<file path="src/rtl/mul_share_arbiter.sv">
// rtl/mul_share_arbiter.sv - round-robin arbiter sharing one registered signed 8x8 multiplier
// Grants one requester at a time, sequences the multiplier enable and returns the tagged product.
module mul_share_arbiter #(
   parameter int N_REQ = 4,
   parameter int ID_W  = 2
) (
   input  logic               clk,
   input  logic               rst_n,
   input  logic [N_REQ-1:0]   req_valid,
   input  logic [8*N_REQ-1:0] req_a,
   input  logic [8*N_REQ-1:0] req_b,
   output logic [N_REQ-1:0]   req_ready,
   output logic [7:0]         mul_a,
   output logic [7:0]         mul_b,
   output logic               mul_en,
   input  logic [14:0]        mul_p,
   output logic               rsp_valid,
   output logic [ID_W-1:0]    rsp_id,
   output logic [14:0]        rsp_p,
   input  logic               rsp_ready,
   output logic               busy
);
   localparam int CW = ID_W + 1;

   typedef enum logic [1:0] {S_IDLE, S_ISSUE, S_WAIT, S_RESP} state_t;

   state_t          state_q, state_d;
   logic [ID_W-1:0] rr_ptr_q, rr_ptr_d;
   logic [7:0]      mul_a_q, mul_a_d;
   logic [7:0]      mul_b_q, mul_b_d;
   logic            mul_en_q, mul_en_d;
   logic            rsp_valid_q, rsp_valid_d;
   logic [ID_W-1:0] rsp_id_q, rsp_id_d;
   logic [14:0]     rsp_p_q, rsp_p_d;

   logic            grant_found;
   logic [ID_W-1:0] grant_idx;
   logic [CW-1:0]   cand;

   // Rotating search that starts just after the previous winner
   always_comb begin
      grant_found = 1'b0;
      grant_idx   = '0;
      cand        = '0;
      for (int k = 1; k <= N_REQ; k++) begin
         cand = {1'b0, rr_ptr_q} + CW'(k);
         if (cand >= CW'(N_REQ)) begin
            cand = cand - CW'(N_REQ);
         end
         if (!grant_found && req_valid[cand[ID_W-1:0]]) begin
            grant_found = 1'b1;
            grant_idx   = cand[ID_W-1:0];
         end
      end
   end

   always_ff @(posedge clk or negedge rst_n) begin
      if (!rst_n) begin
         state_q  <= S_IDLE;
         rr_ptr_q <= ID_W'(N_REQ - 1);
      end else begin
         state_q  <= state_d;
         rr_ptr_q <= rr_ptr_d;
      end
   end

   always_comb begin
      state_d = state_q;
      case (state_q)
         S_IDLE:  if (grant_found) state_d = S_ISSUE;
         S_ISSUE: state_d = S_WAIT;
         S_WAIT:  state_d = S_RESP;
         S_RESP:  if (rsp_ready) state_d = S_IDLE;
         default: state_d = S_IDLE;
      endcase
   end

   // Operand registers are only rewritten on a grant so the multiplier inputs stay quiet when idle
   always_comb begin
      req_ready   = '0;
      rr_ptr_d    = rr_ptr_q;
      mul_a_d     = mul_a_q;
      mul_b_d     = mul_b_q;
      mul_en_d    = 1'b0;
      rsp_valid_d = rsp_valid_q;
      rsp_id_d    = rsp_id_q;
      rsp_p_d     = rsp_p_q;
      case (state_q)
         S_IDLE: begin
            if (grant_found) begin
               req_ready[grant_idx] = 1'b1;
               rr_ptr_d = grant_idx;
               mul_a_d  = req_a[{grant_idx, 3'b000} +: 8];
               mul_b_d  = req_b[{grant_idx, 3'b000} +: 8];
               rsp_id_d = grant_idx;
               mul_en_d = 1'b1;
            end
         end
         S_WAIT: begin
            rsp_p_d     = mul_p;
            rsp_valid_d = 1'b1;
         end
         S_RESP: begin
            if (rsp_ready) rsp_valid_d = 1'b0;
         end
         default: ;
      endcase
   end

   always_ff @(posedge clk or negedge rst_n) begin
      if (!rst_n) begin
         mul_a_q     <= '0;
         mul_b_q     <= '0;
         mul_en_q    <= 1'b0;
         rsp_valid_q <= 1'b0;
         rsp_id_q    <= '0;
         rsp_p_q     <= '0;
      end else begin
         mul_a_q     <= mul_a_d;
         mul_b_q     <= mul_b_d;
         mul_en_q    <= mul_en_d;
         rsp_valid_q <= rsp_valid_d;
         rsp_id_q    <= rsp_id_d;
         rsp_p_q     <= rsp_p_d;
      end
   end

   assign mul_a     = mul_a_q;
   assign mul_b     = mul_b_q;
   assign mul_en    = mul_en_q;
   assign rsp_valid = rsp_valid_q;
   assign rsp_id    = rsp_id_q;
   assign rsp_p     = rsp_p_q;
   assign busy      = (state_q != S_IDLE);

endmodule
</file>
<file path="config.mk">
export PLATFORM = asap7
export DESIGN_NAME = mul_share_arbiter
export DESIGN_NICKNAME = d
export VERILOG_FILES = /design/src/rtl/mul_share_arbiter.sv
export SDC_FILE = /design/constraint.sdc
export NUM_CORES = 1
export LEC_CHECK = 0
export ABC_CLOCK_PERIOD_IN_PS = 540
export BUFFER_PORTS_ARGS = -buffer_cell BUFx2_ASAP7_75t_R
export CORE_ASPECT_RATIO = 0.9
export CORE_MARGIN = 1
export CORE_UTILIZATION = 50
export CORNER = WC
export CTS_BUF_LIST = BUFx8_ASAP7_75t_R
export CTS_CLUSTER_SIZE = 40
export DETAILED_ROUTE_END_ITERATION = 8
export GPL_TIMING_DRIVEN = 0
export PLACE_DENSITY = 0.86
export SETUP_SLACK_MARGIN = 30.0
export SLEW_MARGIN = 20
export SYNTH_ARGS = -nofsm -noshare
export SYNTH_HDL_FRONTEND = slang
export SYNTH_SLANG_ARGS = --single-unit
</file>
<file path="constraint.sdc">
# times in ps, capacitances in fF
create_clock -name clk -period 540 [get_ports clk]
set_clock_uncertainty 5 [all_clocks]
set_input_delay 27 -clock clk [delete_from_list [all_inputs] [get_ports clk]]
set_output_delay 27 -clock clk [all_outputs]
set_load 1 [all_outputs]
</file>
# Word-level counts from Yosys, hierarchy flattened
# Index checks and enable logic that the tools add are counted.
dict set report op_classes {
  n_bitwise 0
  n_addsub 8
  n_mux 31
  n_eq_ne 5
  n_mul 0
  shift 2
  n_reduce_logical 13
  n_div 0
  order_cmp 10
}
# operator n
set op_table {}
lappend op_table {{$shiftx 32x6->8} 2}
lappend op_table {{$mux 2} 10}
lappend op_table {{$lt 2x3->1 const B} 5}
lappend op_table {{$ge 3x3->1 const B} 4}
lappend op_table {{$mux 1} 12}
lappend op_table {{$bmux 1 s2} 4}
lappend op_table {{$mux 4} 2}
lappend op_table {{$pmux 2 s4} 1}
lappend op_table {{$sub 2x1->2 const B} 4}
lappend op_table {{$add 2x2->3 const B} 2}
lappend op_table {{$reduce_and 2->1} 3}
lappend op_table {{$eq 2x2->1 const B} 2}
lappend op_table {{$logic_and 1x1->1} 4}
lappend op_table {{$ne 2x2->1 const B} 2}
lappend op_table {{$reduce_bool 2->1} 2}
lappend op_table {{$add 2x1->3 const B} 1}
lappend op_table {{$add 2x3->3 const B} 1}
lappend op_table {{$logic_not 1->1} 3}
lappend op_table {{$demux 1 s2} 1}
lappend op_table {{$eq 2x1->1 const B} 1}
lappend op_table {{$ge 2x1->1 const B} 1}
lappend op_table {{$logic_not 2->1} 1}
lappend op_table {{$pmux 1 s2} 1}
dict set report word_totals {
  register_bits 39
  mem_bits_rw 0
  output_inout_bits 40
  memories 0
  romBits 0
  latchBits 0
  input_bits 86
  word_cells 77
}

# Logic depth before layout (Yosys ltp)
# Gate-level depths: netlist (run 1).
dict set report depth {
  ltp_word 21
  mapped_depth 9
  ltp_nobuf 6
}

# Worst setup path after synthesis (run 1)
# No wires, ideal clock.
dict set report synth_timing {
  path_type {reg2reg}
  startpoint {reg rr_ptr_q[0]}
  endpoint {reg mul_a_q[0], in the netlist mul_a[0]}
  setup_slack_ps 90.3
  setup_time_ps 34.4
  path_buffers 2
  t_arrival_ps 410.3
  stages_incl_launch_ff 8
  period_less_slack_ps 449.7
  required_time_ps 500.6
  path_cell_list {DFFASRHQNx1 > BUFx4f > OA211x2 > OR4x2 > NOR2x2 > BUFx6f > AO221x1 > OA22x2}
}
dict set report synth_via {
  elab_chain_len 16
  word_cells_on_any_way 40
  cone_classes {add/sub (8); order compare (4); shift (1); mux (20); reduce/logical (7)}
}
# element line_no
set synth_rtl {}
lappend synth_rtl {{from (decl)} 28} ;# logic [ID_W-1:0] rr_ptr_q, rr_ptr_d;
lappend synth_rtl {{from (signal assigned)} 60} ;# rr_ptr_q <= ID_W'(N_REQ - 1);
lappend synth_rtl {{from (signal assigned)} 63} ;# rr_ptr_q <= rr_ptr_d;
lappend synth_rtl {{$add 2x1->3} 46} ;# cand = {1'b0, rr_ptr_q} + CW'(k);
lappend synth_rtl {{$ge 3x3->1 or $sub 2x1->2 (tied branches)} {47, 48}}
lappend synth_rtl {{$mux 2} 47} ;# if (cand >= CW'(N_REQ)) begin
lappend synth_rtl {{$bmux 1 s2} 50} ;# if (!grant_found && req_valid[cand[ID_W-1:0]]) begin
lappend synth_rtl {{$mux 1 (not written as such)} 50}
lappend synth_rtl {{$mux 1} 50}
lappend synth_rtl {{$logic_not 1->1} 50}
lappend synth_rtl {{$logic_and 1x1->1} 50}
lappend synth_rtl {{$mux 1} 50}
lappend synth_rtl {{$logic_not 1->1} 50}
lappend synth_rtl {{$logic_and 1x1->1} 50}
lappend synth_rtl {{$mux 1} 50}
lappend synth_rtl {{$logic_not 1->1} 50}
lappend synth_rtl {{$logic_and 1x1->1} 50}
lappend synth_rtl {{$mux 2 or $mux 1 (tied branches)} 50}
lappend synth_rtl {{$shiftx 32x6->8 or $reduce_and 2->1 (tied branches)} -}
lappend synth_rtl {{to (signal assigned)} 119} ;# mul_a_q <= mul_a_d;
lappend synth_rtl {{to (decl)} 29} ;# logic [7:0] mul_a_q, mul_a_d;
# Parallel ways exist; a longest one is shown, timed or not. The select of a mux whose other input is x is not followed.
# A chain may end at the register's enable or synchronous reset.

# Final worst setup path (run 1)
dict set report layout_timing {
  startpoint {reg rr_ptr_q[1]}
  endpoint {out req_ready[3]}
}
dict set report layout_via {
  elab_chain_len 21
  word_cells_on_any_way 45
  cone_classes {add/sub (8); order compare (6); mux (24); reduce/logical (7)}
}
# element line_no
set layout_rtl {}
lappend layout_rtl {{$add 2x1->3} 46}
lappend layout_rtl {{$ge 3x3->1 or $sub 2x1->2 (tied branches)} {47, 48}}
lappend layout_rtl {{$mux 2} 47}
lappend layout_rtl {{$bmux 1 s2} 50}
lappend layout_rtl {{$mux 1 (not written as such)} 50}
lappend layout_rtl {{$mux 1} 50}
lappend layout_rtl {{$logic_not 1->1} 50}
lappend layout_rtl {{$logic_and 1x1->1} 50}
lappend layout_rtl {{[5 not listed]} -}
lappend layout_rtl {{$logic_and 1x1->1} 50}
lappend layout_rtl {{$mux 2} 50}
lappend layout_rtl {{$lt 2x3->1 (not written as such) or $ge 2x1->1 (tied branches)} 91} ;# req_ready[grant_idx] = 1'b1;
lappend layout_rtl {{$logic_and 1x1->1 (not written as such)} 91}
lappend layout_rtl {{$mux 1 (not written as such)} 91}
lappend layout_rtl {{$demux 1 s2} 91}
lappend layout_rtl {{$mux 4 (*)} 90} ;# if (grant_found) begin
lappend layout_rtl {{$mux 4 (*)} 88} ;# case (state_q)
lappend layout_rtl {{to (decl)} 12} ;# output logic [N_REQ-1:0] req_ready,
# Every way passes the cells marked *; elsewhere a longest branch is shown, timed or not. The select of a mux whose other input is x is not followed.

==> results of run 1 <==
layout by cell type, fill, tap and decap left out, drive strengths merged:
master     count
BUF          168
AND3          45
INV           45
DFFASRHQN     39
TIEHI         39
AO21          21
AO221         14
OR2           14
OA22          13
NAND2         10
AND2           5
OA21           5
NOR2           5
AOI221         4
AOI22          3
OA211          2
OAI21          2
AOI21          2
OR4            2
NAND3          1
AO22           1
OR3            1
kinds of logic after synthesis:
kind of cell	share of synthesized area, %
buffers and inverters	11.2
other	0.127
flip-flops	42.8
AO/OA/AOI/OAI	24.2
AND/OR/NAND/NOR	21.7
area by class of cell:
type                       instances  area [sq um]  share of cell area [%]
sequential                        39          14.8                    29.8
clock inverter                     2         0.117                   0.235
clock buffer                       5         0.875                    1.77
inverter                          43          1.90                    3.83
timing repair buffer             143          10.7                    21.6
tie                               39          1.71                    3.44
buffer                            20          1.98                    4.00
multi-input combinational        150          15.9                    32.0
tap                               56          1.63                    3.30
metrics by stage:
| step | total power, mW | hold WS [ps] | cells |
|---|---|---|---|
| after detailed placement | 0.371 | 35.4 | 474 |
| after global placement | 0.367 | 62.2 | 472 |
| final | 0.424 | 2.94 | 497 |
| after CTS | 0.423 | 2.92 | 495 |
| after floorplan | 0.305 | -20.8 | 291 |
| after global routing | 0.440 | 2.37 | 497 |
path summary, 6_finish.rpt:
| path | startpoint | endpoint | slack (ps) | cells past startpoint |
|---|---|---|---|---|
| min in group asynchronous | rst_n | rsp_p[3] | 23 | 4 |
| max reg2reg | rr_ptr_q[1] | mul_b[3] | 34 | 10 |
| max in group asynchronous | rst_n | mul_a[7] | 444 | 5 |
| min reg2reg | mul_b[2] | mul_b[2] | 79 | 1 |
| min | mul_p[14] | rsp_p[14] | 3 | 3 |
| max | rr_ptr_q[1] | req_ready[3] | 27 | 8 |
sequential cells by signal (all words and copies together) (netlist names):
| register | count |
|---|---|
| mul_b | 8 |
| rsp_valid | 1 |
| mul_en | 1 |
| state_q | 2 |
| rr_ptr_q | 2 |
| mul_a | 8 |
| rsp_p | 15 |
| rsp_id | 2 |
Yosys cell counts (2+ instances only):
library cell	n	area (sq um)
AO221x1	14	2.04
OA22x2	13	1.90
AOI21x1	2	0.233
AND3x1	45	3.94
AOI22x1	3	0.437
AO21x1	21	1.84
BUFx3	3	0.262
NAND2x1	10	0.875
OA21x2	5	0.510
OA211x2	2	0.233
BUFx2	10	0.729
NOR2x2	2	0.292
OR2x2	14	1.22
OAI21x1	2	0.233
INVx1	42	1.84
DFFASRHQNx1	39	14.8
BUFx6f	6	0.875
AOI221x1	4	0.816
AND2x2	5	0.437
NOR2x1	3	0.262
where the power goes:
part / internal (mW) / total, mW / switching [mW]
combinational: 0.128 / 0.246 / 0.118
clock: 0.0255 / 0.0477 / 0.0222
sequential: 0.119 / 0.130 / 0.0117
metal layers:
metal  share of wire, %  up-vias  global-route usage [%]
M1                    -     1203                       -
M2                   32     1602                    20.6
M5                   10        0                    6.40
M7                    0        -                       0
M3                   46      243                    19.9
M4                   11       88                    3.61
M6                    0        0                       0
worst register-to-register path, delay by kind of cell, from the launching register on:
| family | cells | stage delay (ps) |
|---|---|---|
| buf+inv | 5 | 165 |
| simple gates | 3 | 151 |
| compound gates | 2 | 93 |
| flops | 1 | 87 |
repair_timing:
action                     4_1_cts  5_1_grt
setup buffers                    3        2
gates cloned                     0        0
setup endpoints to repair        2       16
hold buffers                    11        0
pin swaps                        1        1
hold endpoints to repair        17        0
resized for setup                0        0
==> impl_metrics.toml, run 1 <==
[clock_tree]
clockBufferDepth = 2
clk_pin_slew_ps = 23
cts_root_buf = "BUFx8"
cts_sinks = 39
cts_tree = "done"
numCtsBuffers = 5
clkLatencyLatePin_ps = 67
h-tree-depth = 2

[worst_setup_path]
cp_max_fo = 10
crit_path_start_kind = "register"
crit_chain = "BUFx6f -> INVx2 -> OA211x2 -> OR4x2 -> NOR2x2 -> BUFx6f -> AND3x1 -> BUFx2"
critical_path_required_ps = 508
critPathTopFamily = "simple AND/OR/NAND/NOR gates"
slowest_delay_ps = 88
cp_slowest_cell = "OR4x2"
critPathBufInv = 4
crit_top_cell = "BUFx6f"
worst_setup_path_end_kind = "output port"
path_class = "reg -> out"
cp_data_arrival_time_ps = 481

[detailed_routing]
vias = 3136
drt_first_pass_iters = 4
wl_m2_um = 286
drt_iter0_drc = 112
routed_wl_um = 889
routedWlPerCell_um = 1.79
wl_m4_um = 100
viasPerCell = 6.31
route.detailed.drc = 0
ant_nets = 0
m3_length_um = 411

[synth]
seq_area_frac_synth_pct = 42.8
syn_area_per_cell_sq_um = 0.137
yosys_warnings = 1
synthCells = 253
async_flop_share_pct = 100
synth_flop_cell = "DFFASRHQNx1"
synth_cell_types = 28
ys_seq_elements = 39
syn_area_sq_um = 34.6

[pwr]
power_leakage_nw = 493
worst_ir_drop_vdd_mv = 2.57
powerDensity_mw_per_mm2 = 8560

[sta]
tightestPinTransition_ps = 108
fin_crit_sh_pct = 95.1
hold_violations = 0
period_minus_slack_ps = 513
worst_slack_ps = 26.6
report.final.slew_viol_count = 0
setup_viol = 0
fmax_ghz = 1.95
rsz0062_at_grt = "yes"
fin_tns_setup_ps = 0
maxSlewHeadroom_pct = 66.2

[placement]
io_buffers = 125
post_dp_cell_area_sq_um = 47.4
gp_congestion = 0.568
place_ws_ps = 70.3
dp_hpwl_um = 707

[floorplanning]
dieWidth_um = 10.8
die-area_sq_um = 106
io_pins = 126
num_rows = 28
die_y_um = 9.89
fp.coreArea_sq_um = 65.7
start_util_pct = 52.6

[cells_and_area]
fillers = 360
fin_nets = 527
drive_gt1_share_pct = 48.1
syn2layout_area_growth_pct = 43.3
final_area_sq_um = 49.5
num_antenna_cells = 0
utilization_pct = 75.4

[global_routing]
grt_start_max_net_pins = 16
grt_pass1_wl_um = 1390
first_global_vias = 3038
overflow = 0
track_usage_pct = 10.2

[min_path]
hold_path_class = "in -> reg"

[status]
outcome = "finished clean"

[job]
cap_violations = 0
Power figures use the tool's default switching activity.
==> inputs of run 2 (changes only) <==
ABC_AREA = 1   (was unset)
CORE_UTILIZATION = 53   (was 50)
==> run 2 against run 1 <==
Against the previous run:
- the flow now finishes with violations (setup timing)
- first-iteration DRC count decreased by 66%
- combinational power is 150% higher
- flip-flop and latch count unchanged
- clock-buffer cell count is the same
- clock power about the same
==> impl_metrics.toml, run 2 <==
[status]
outcome = "complete, but fails checks"
violations = "setup timing"

[floorplanning]
fp.coreArea_sq_um = 80.5
io_pins = 126
die-area_sq_um = 125
dieWidth_um = 11.7
die_y_um = 10.7
start_util_pct = 55.7
num_rows = 31

[detailed_routing]
drt_iter0_drc = 38
route.detailed.drc = 0
routed_wl_um = 1110
viasPerCell = 6.11
drt_first_pass_iters = 2
vias = 3897
ant_nets = 0
routedWlPerCell_um = 1.74

[synth]
yosys_warnings = 1
synthCells = 359
seq_area_frac_synth_pct = 33.0
synth_cell_types = 23
syn_area_per_cell_sq_um = 0.125
synthTopCellsByArea = "DFFASRHQNx1 (33%), AOI21x1 (13%), NOR2x1 (12%)"
syn_area_sq_um = 44.8
synth_top_area_share_pct = 33.0
synth.most_common_cell = "NOR2x1"
async_flop_share_pct = 100
synth_flop_cell = "DFFASRHQNx1"
synth_top_cell_by_area = "DFFASRHQNx1"
netlist_top_cells_count = "NOR2x1 (60), AOI21x1 (51), INVx1 (50), NAND2x1 (49), DFFASRHQNx1 (39)"
ys_seq_elements = 39

[pwr]
p_int_mw = 0.418
power_frac_seq_pct = 17.3
powerDensity_mw_per_mm2 = 12400
worst_ir_drop_vdd_mv = 5.35
clkPwrFrac_pct = 6.0
p_sw_share_pct = 47.5
p_sw_mw = 0.378
comb_power_share_pct = 76.7
power_leakage_nw = 663

[clock_tree]
cts_tree = "done"
cts_sinks = 39
h-tree-depth = 2
clockBufferDepth = 2
numCtsBuffers = 5
cts_root_buf = "BUFx8"
clkLatencyLatePin_ps = 67
clk_pin_slew_ps = 23

[sta]
maxSlewHeadroom_pct = 68.5
hold_violations = 0
report.final.slew_viol_count = 0
worst_slack_ps = -38.0
tightestPinTransition_ps = 101
fmax_ghz = 1.73
rsz0062_at_grt = "yes"
fin_tns_setup_ps = -544
whs_ps = 3.18
period_minus_slack_ps = 578
fin_crit_sh_pct = 107
setup_viol = 20

[cells_and_area]
fillers = 401
fin_nets = 661
num_antenna_cells = 0
utilization_pct = 80.0
final_cell_mix = "BUFx2 (154), NOR2x1 (57), AOI21x1 (51)"
layout_commonest_cell = "BUFx2"
final_area_sq_um = 64.4
syn2layout_area_growth_pct = 43.8
drive_gt1_share_pct = 40.8
largest_reg_flops = 15

[placement]
gp_congestion = 0.550
io_buffers = 125
place_ws_ps = -20.7
post_dp_cell_area_sq_um = 57.7
dp_hpwl_um = 867

[min_path]
hold_path_class = "in -> async"

[worst_setup_path]
cp_max_fo = 7
crit_path_start_kind = "register"
path_class = "reg -> out"
crit_chain = "BUFx12 -> BUFx12f -> NOR2x2 -> NOR2x1 -> NAND2x1 -> AND3x1 -> NOR2x1 -> OAI21x1 -> BUFx6f -> BUFx12f -> AND3x1 -> BUFx3"
slowest_delay_ps = 94
cp_data_arrival_time_ps = 546
worst_setup_path_end_kind = "output port"
cp_slowest_cell = "DFFASRHQNx1"
critical_path_required_ps = 508

[global_routing]
grt_start_max_net_pins = 15
track_usage_pct = 11.1
grt_pass1_wl_um = 1790
first_global_vias = 3851
overflow = 0

[job]
cap_violations = 0
run 2: metal layers:
layer / up-vias / global-route usage [%] / part of all wire [%] / wire length [um]
M1: 1513 / - / - / -
M2: 2039 / 24.7 / 33 / 369
M3: 284 / 21.9 / 48 / 530
M4: 61 / 3.99 / 14 / 155
M5: 0 / 3.61 / 5.3 / 59
M6: 0 / 0 / 0 / 0
M7: - / 0 / 0 / 0
run 2: final timing paths:
kind                                  start      endpoint  slack [ps]  depth (start not counted)
worst max-delay path            rr_ptr_q[0]  req_ready[2]         -38                         12
max in group asynchronous             rst_n      mul_b[1]         474                          3
min in group clk                  req_b[13]      mul_b[5]           9                          5
worst min-delay path                  rst_n     rsp_p[12]           3                          3
worst min register to register     mul_b[1]      mul_b[1]          98                          3
worst max register to register  rr_ptr_q[0]      mul_a[4]         -33                         14
run 2: through the flow:
step,instances,power [mW]
6_report,638,0.797
3_3_place_gp,584,0.643
3_5_place_dp,586,0.651
2_1_floorplan,397,0.556
5_1_grt,638,0.829
4_1_cts,636,0.769
run 2: logic make-up (layout without fill, tap and decap cells):
logic type / Yosys count / after routing / share of synthesized area, %
AO/OA/AOI/OAI: 110 / 110 / 27.2
XOR/XNOR: 1 / 1 / 0.391
AND/OR/NAND/NOR: 134 / 134 / 28.1
flip-flops: 39 / 39 / 33.0
buffers and inverters: 74 / 253 / 11.2
other: 1 / 39 / 0.0977
run 2: area by class of cell:
cell class                      count  area, sq um  area share, %
Clock inverter                      3        0.175          0.272
Tap cell                           62         1.81           2.81
Timing Repair Buffer              171         13.6           21.2
Sequential cell                    39         14.8           23.0
Multi-Input combinational cell    245         26.0           40.4
Inverter                           53         2.45           3.81
Tie cell                           39         1.71           2.65
Buffer                             21         2.95           4.58
Clock buffer                        5        0.875           1.36
run 2: power by group through the flow:
stage	logic [mW]	registers (mW)	clock network, mW
6_report	0.611	0.138	0.0480
5_1_grt	0.639	0.140	0.0502
4_1_cts	0.583	0.138	0.0481
3_5_place_dp	0.511	0.140	0
3_3_place_gp	0.504	0.139	0
2_1_floorplan	0.419	0.137	0
run 2: repair_timing:
item,in CTS,in global routing
endpoints found under the setup margin,22,25
pin swaps,23,29
hold buffers,23,0
gates resized for setup,37,17
hold endpoints to repair,35,0
setup buffers,16,2
gates cloned,3,0
run 2: worst max-delay path, delay by kind of cell (launching register included):
family                 cells  cell delay (ps)
AO/OA/AOI/OAI              1               17
buffers and inverters      5              168
flip-flops                 1               94
AND/OR/NAND/NOR            6              196
==> inputs of run 3 (changes only) <==
GPL_ROUTABILITY_DRIVEN = 0   (was unset)
SETUP_SLACK_MARGIN = 10.0   (was 30.0)
==> run 3 against run 2 <==
Against the previous run:
- sequential share of layout area increased by 0.30 points
- worst hold slack improved by 2.4 ps
- the flow still finishes with violations (setup timing)
- global-route usage increased by 0.20 points
- largest power group unchanged
- non-clock buffer count unchanged
==> impl_metrics.toml, run 3 (same netlist as run 2, synthesis figures left out) <==
[global_routing]
track_usage_pct = 11.3
overflow = 0
grt_pass1_wl_um = 1820
grt_start_max_net_pins = 40
first_global_vias = 3862

[detailed_routing]
ant_nets = 0
drt_iter0_drc = 38
viasPerCell = 6.19
route.detailed.drc = 0
m3_length_um = 516
vias = 3952
routedWlPerCell_um = 1.75
routed_wl_um = 1120
drt_first_pass_iters = 2
wl_m4_um = 161
wl_m2_um = 381

[floorplanning]
fp.coreArea_sq_um = 80.5
die-area_sq_um = 125
dieWidth_um = 11.7
start_util_pct = 55.7
die_y_um = 10.7
num_rows = 31
io_pins = 126

[worst_setup_path]
worstReg2RegStart = "rr_ptr_q[0]"
reg2reg_to = "mul_b[3]"
slowest_delay_ps = 94
r2r_setup_slack_ps = -15
crit_top_cell = "OAI21x1"
cp_slowest_cell = "DFFASRHQNx1"
endpoint = "req_ready[1]"
cp_max_fo = 8
critical_path_required_ps = 508
crit_path_start_kind = "register"
crit_chain = "BUFx12 -> BUFx12f -> BUFx6f -> NAND2x1 -> OAI21x1 -> NOR2x1 -> OAI21x1 -> NAND2x1 -> OAI21x1 -> BUFx6f -> INVx3 -> AND3x1 -> BUFx3"
cp_data_arrival_time_ps = 538
cp-startpoint = "rr_ptr_q[0]"
rr_worst_depth = 12
worst_setup_path_end_kind = "output port"
path_class = "reg -> out"

[sta]
rsz0062_at_grt = "yes"
worst_slack_ps = -29.7
period_minus_slack_ps = 570
maxSlewHeadroom_pct = 44.2
setup_viol = 20
tightestPinTransition_ps = 179
whs_ps = 5.54
report.final.slew_viol_count = 0
fmax_ghz = 1.76
hold_violations = 0
fin_crit_sh_pct = 105

[cells_and_area]
layout_commonest_cell = "BUFx2"
final_area_sq_um = 63.6
fillers = 389
syn2layout_area_growth_pct = 41.9
fin_nets = 661
drive_gt1_share_pct = 38.4
num_antenna_cells = 0
final_cell_mix = "BUFx2 (160), NOR2x1 (59), INVx1 (51), AOI21x1 (51), NAND2x1 (45)"
largest_reg_flops = 15
seq_area_sq_um = 14.8
multi_input_area_sq_um = 25.2

[pwr]
p_sw_share_pct = 46.9
clkPwrFrac_pct = 7.1
comb_power_share_pct = 75.4
p_sw_mw = 0.369
powerDensity_mw_per_mm2 = 12400
worst_ir_drop_vdd_mv = 4.87
p_int_mw = 0.418
power_leakage_nw = 653
totalPowerFinal_mw = 0.788
power_frac_seq_pct = 17.5

[status]
outcome = "complete, but fails checks"
violations = "setup timing"

[job]
cap_violations = 0

[placement]
post_dp_cell_area_sq_um = 57.4
io_buffers = 125
dp_hpwl_um = 839

[clock_tree]
clk_pin_slew_ps = 22
cts_tree = "done"
cts_sinks = 39
cts_root_buf = "BUFx8"
clockBufferDepth = 2
numCtsBuffers = 5
clkLatencyLatePin_ps = 67
h-tree-depth = 2

[min_path]
hold_path_class = "in -> async"
## run 3: routing by layer
metal,global-route usage [%],vias to the layer above,part of all wire (%)
M1,-,1514,-
M2,25.4,2054,34
M3,22.0,324,46
M4,4.35,60,14
M5,3.54,0,5.3
M6,0,0,0
M7,0,-,0
## run 3: cell type report
class,count,share of cell area (%)
multi-input combinational,245,39.7
clock inverter,1,0.0688
clock buffer,7,1.93
buffer,21,5.05
inverter,53,3.83
tie,39,2.68
timing repair buffer,171,20.6
tap,62,2.84
sequential,39,23.3
## run 3: worst max-delay path, delay by kind of cell (launching register included)
| family | cells | cell delay [ps] |
|---|---|---|
| buffers and inverters | 6 | 187 |
| AND/OR/NAND/NOR | 4 | 104 |
| flip-flops | 1 | 94 |
| AO/OA/AOI/OAI | 3 | 81 |
## run 3: worst min path at each step
stage | endpoint | slack, ps | cells past startpoint
after CTS | mul_a[6] | 9 | 5
after global placement | rsp_p[1] | 59 | 2
final | rsp_p[4] | 6 | 2
after detailed placement | rsp_p[1] | 59 | 2
after global routing | rsp_p[3] | 9 | 2
after floorplan | rr_ptr_q[0] | -21 | 0
## run 3: timing repair
item	4_1_cts	5_1_grt
setup endpoints to repair	20	23
gates cloned	3	0
resized for setup	30	8
hold buffers	21	1
setup buffers	21	0
pin swaps	13	1
hold endpoints to repair	21	37
## run 3: metrics by stage
step	std cells	setup TNS, ps	util, %	setup slack, ps
after floorplan	397	0	-	21.7
after global placement	584	-317	71.3	-25.5
after detailed placement	584	-317	71.3	-24.9
after CTS	637	-178	78.5	-21.6
after global routing	638	-712	79.0	-46.5
final	638	-273	79.0	-29.7
## run 3: power by group through the flow
stage / combinational, mW / clock, mW / sequential (mW)
after floorplan: 0.415 / 0 / 0.138
after global placement: 0.500 / 0 / 0.139
after detailed placement: 0.507 / 0 / 0.140
after CTS: 0.582 / 0.0559 / 0.138
after global routing: 0.621 / 0.0585 / 0.139
final: 0.594 / 0.0560 / 0.138
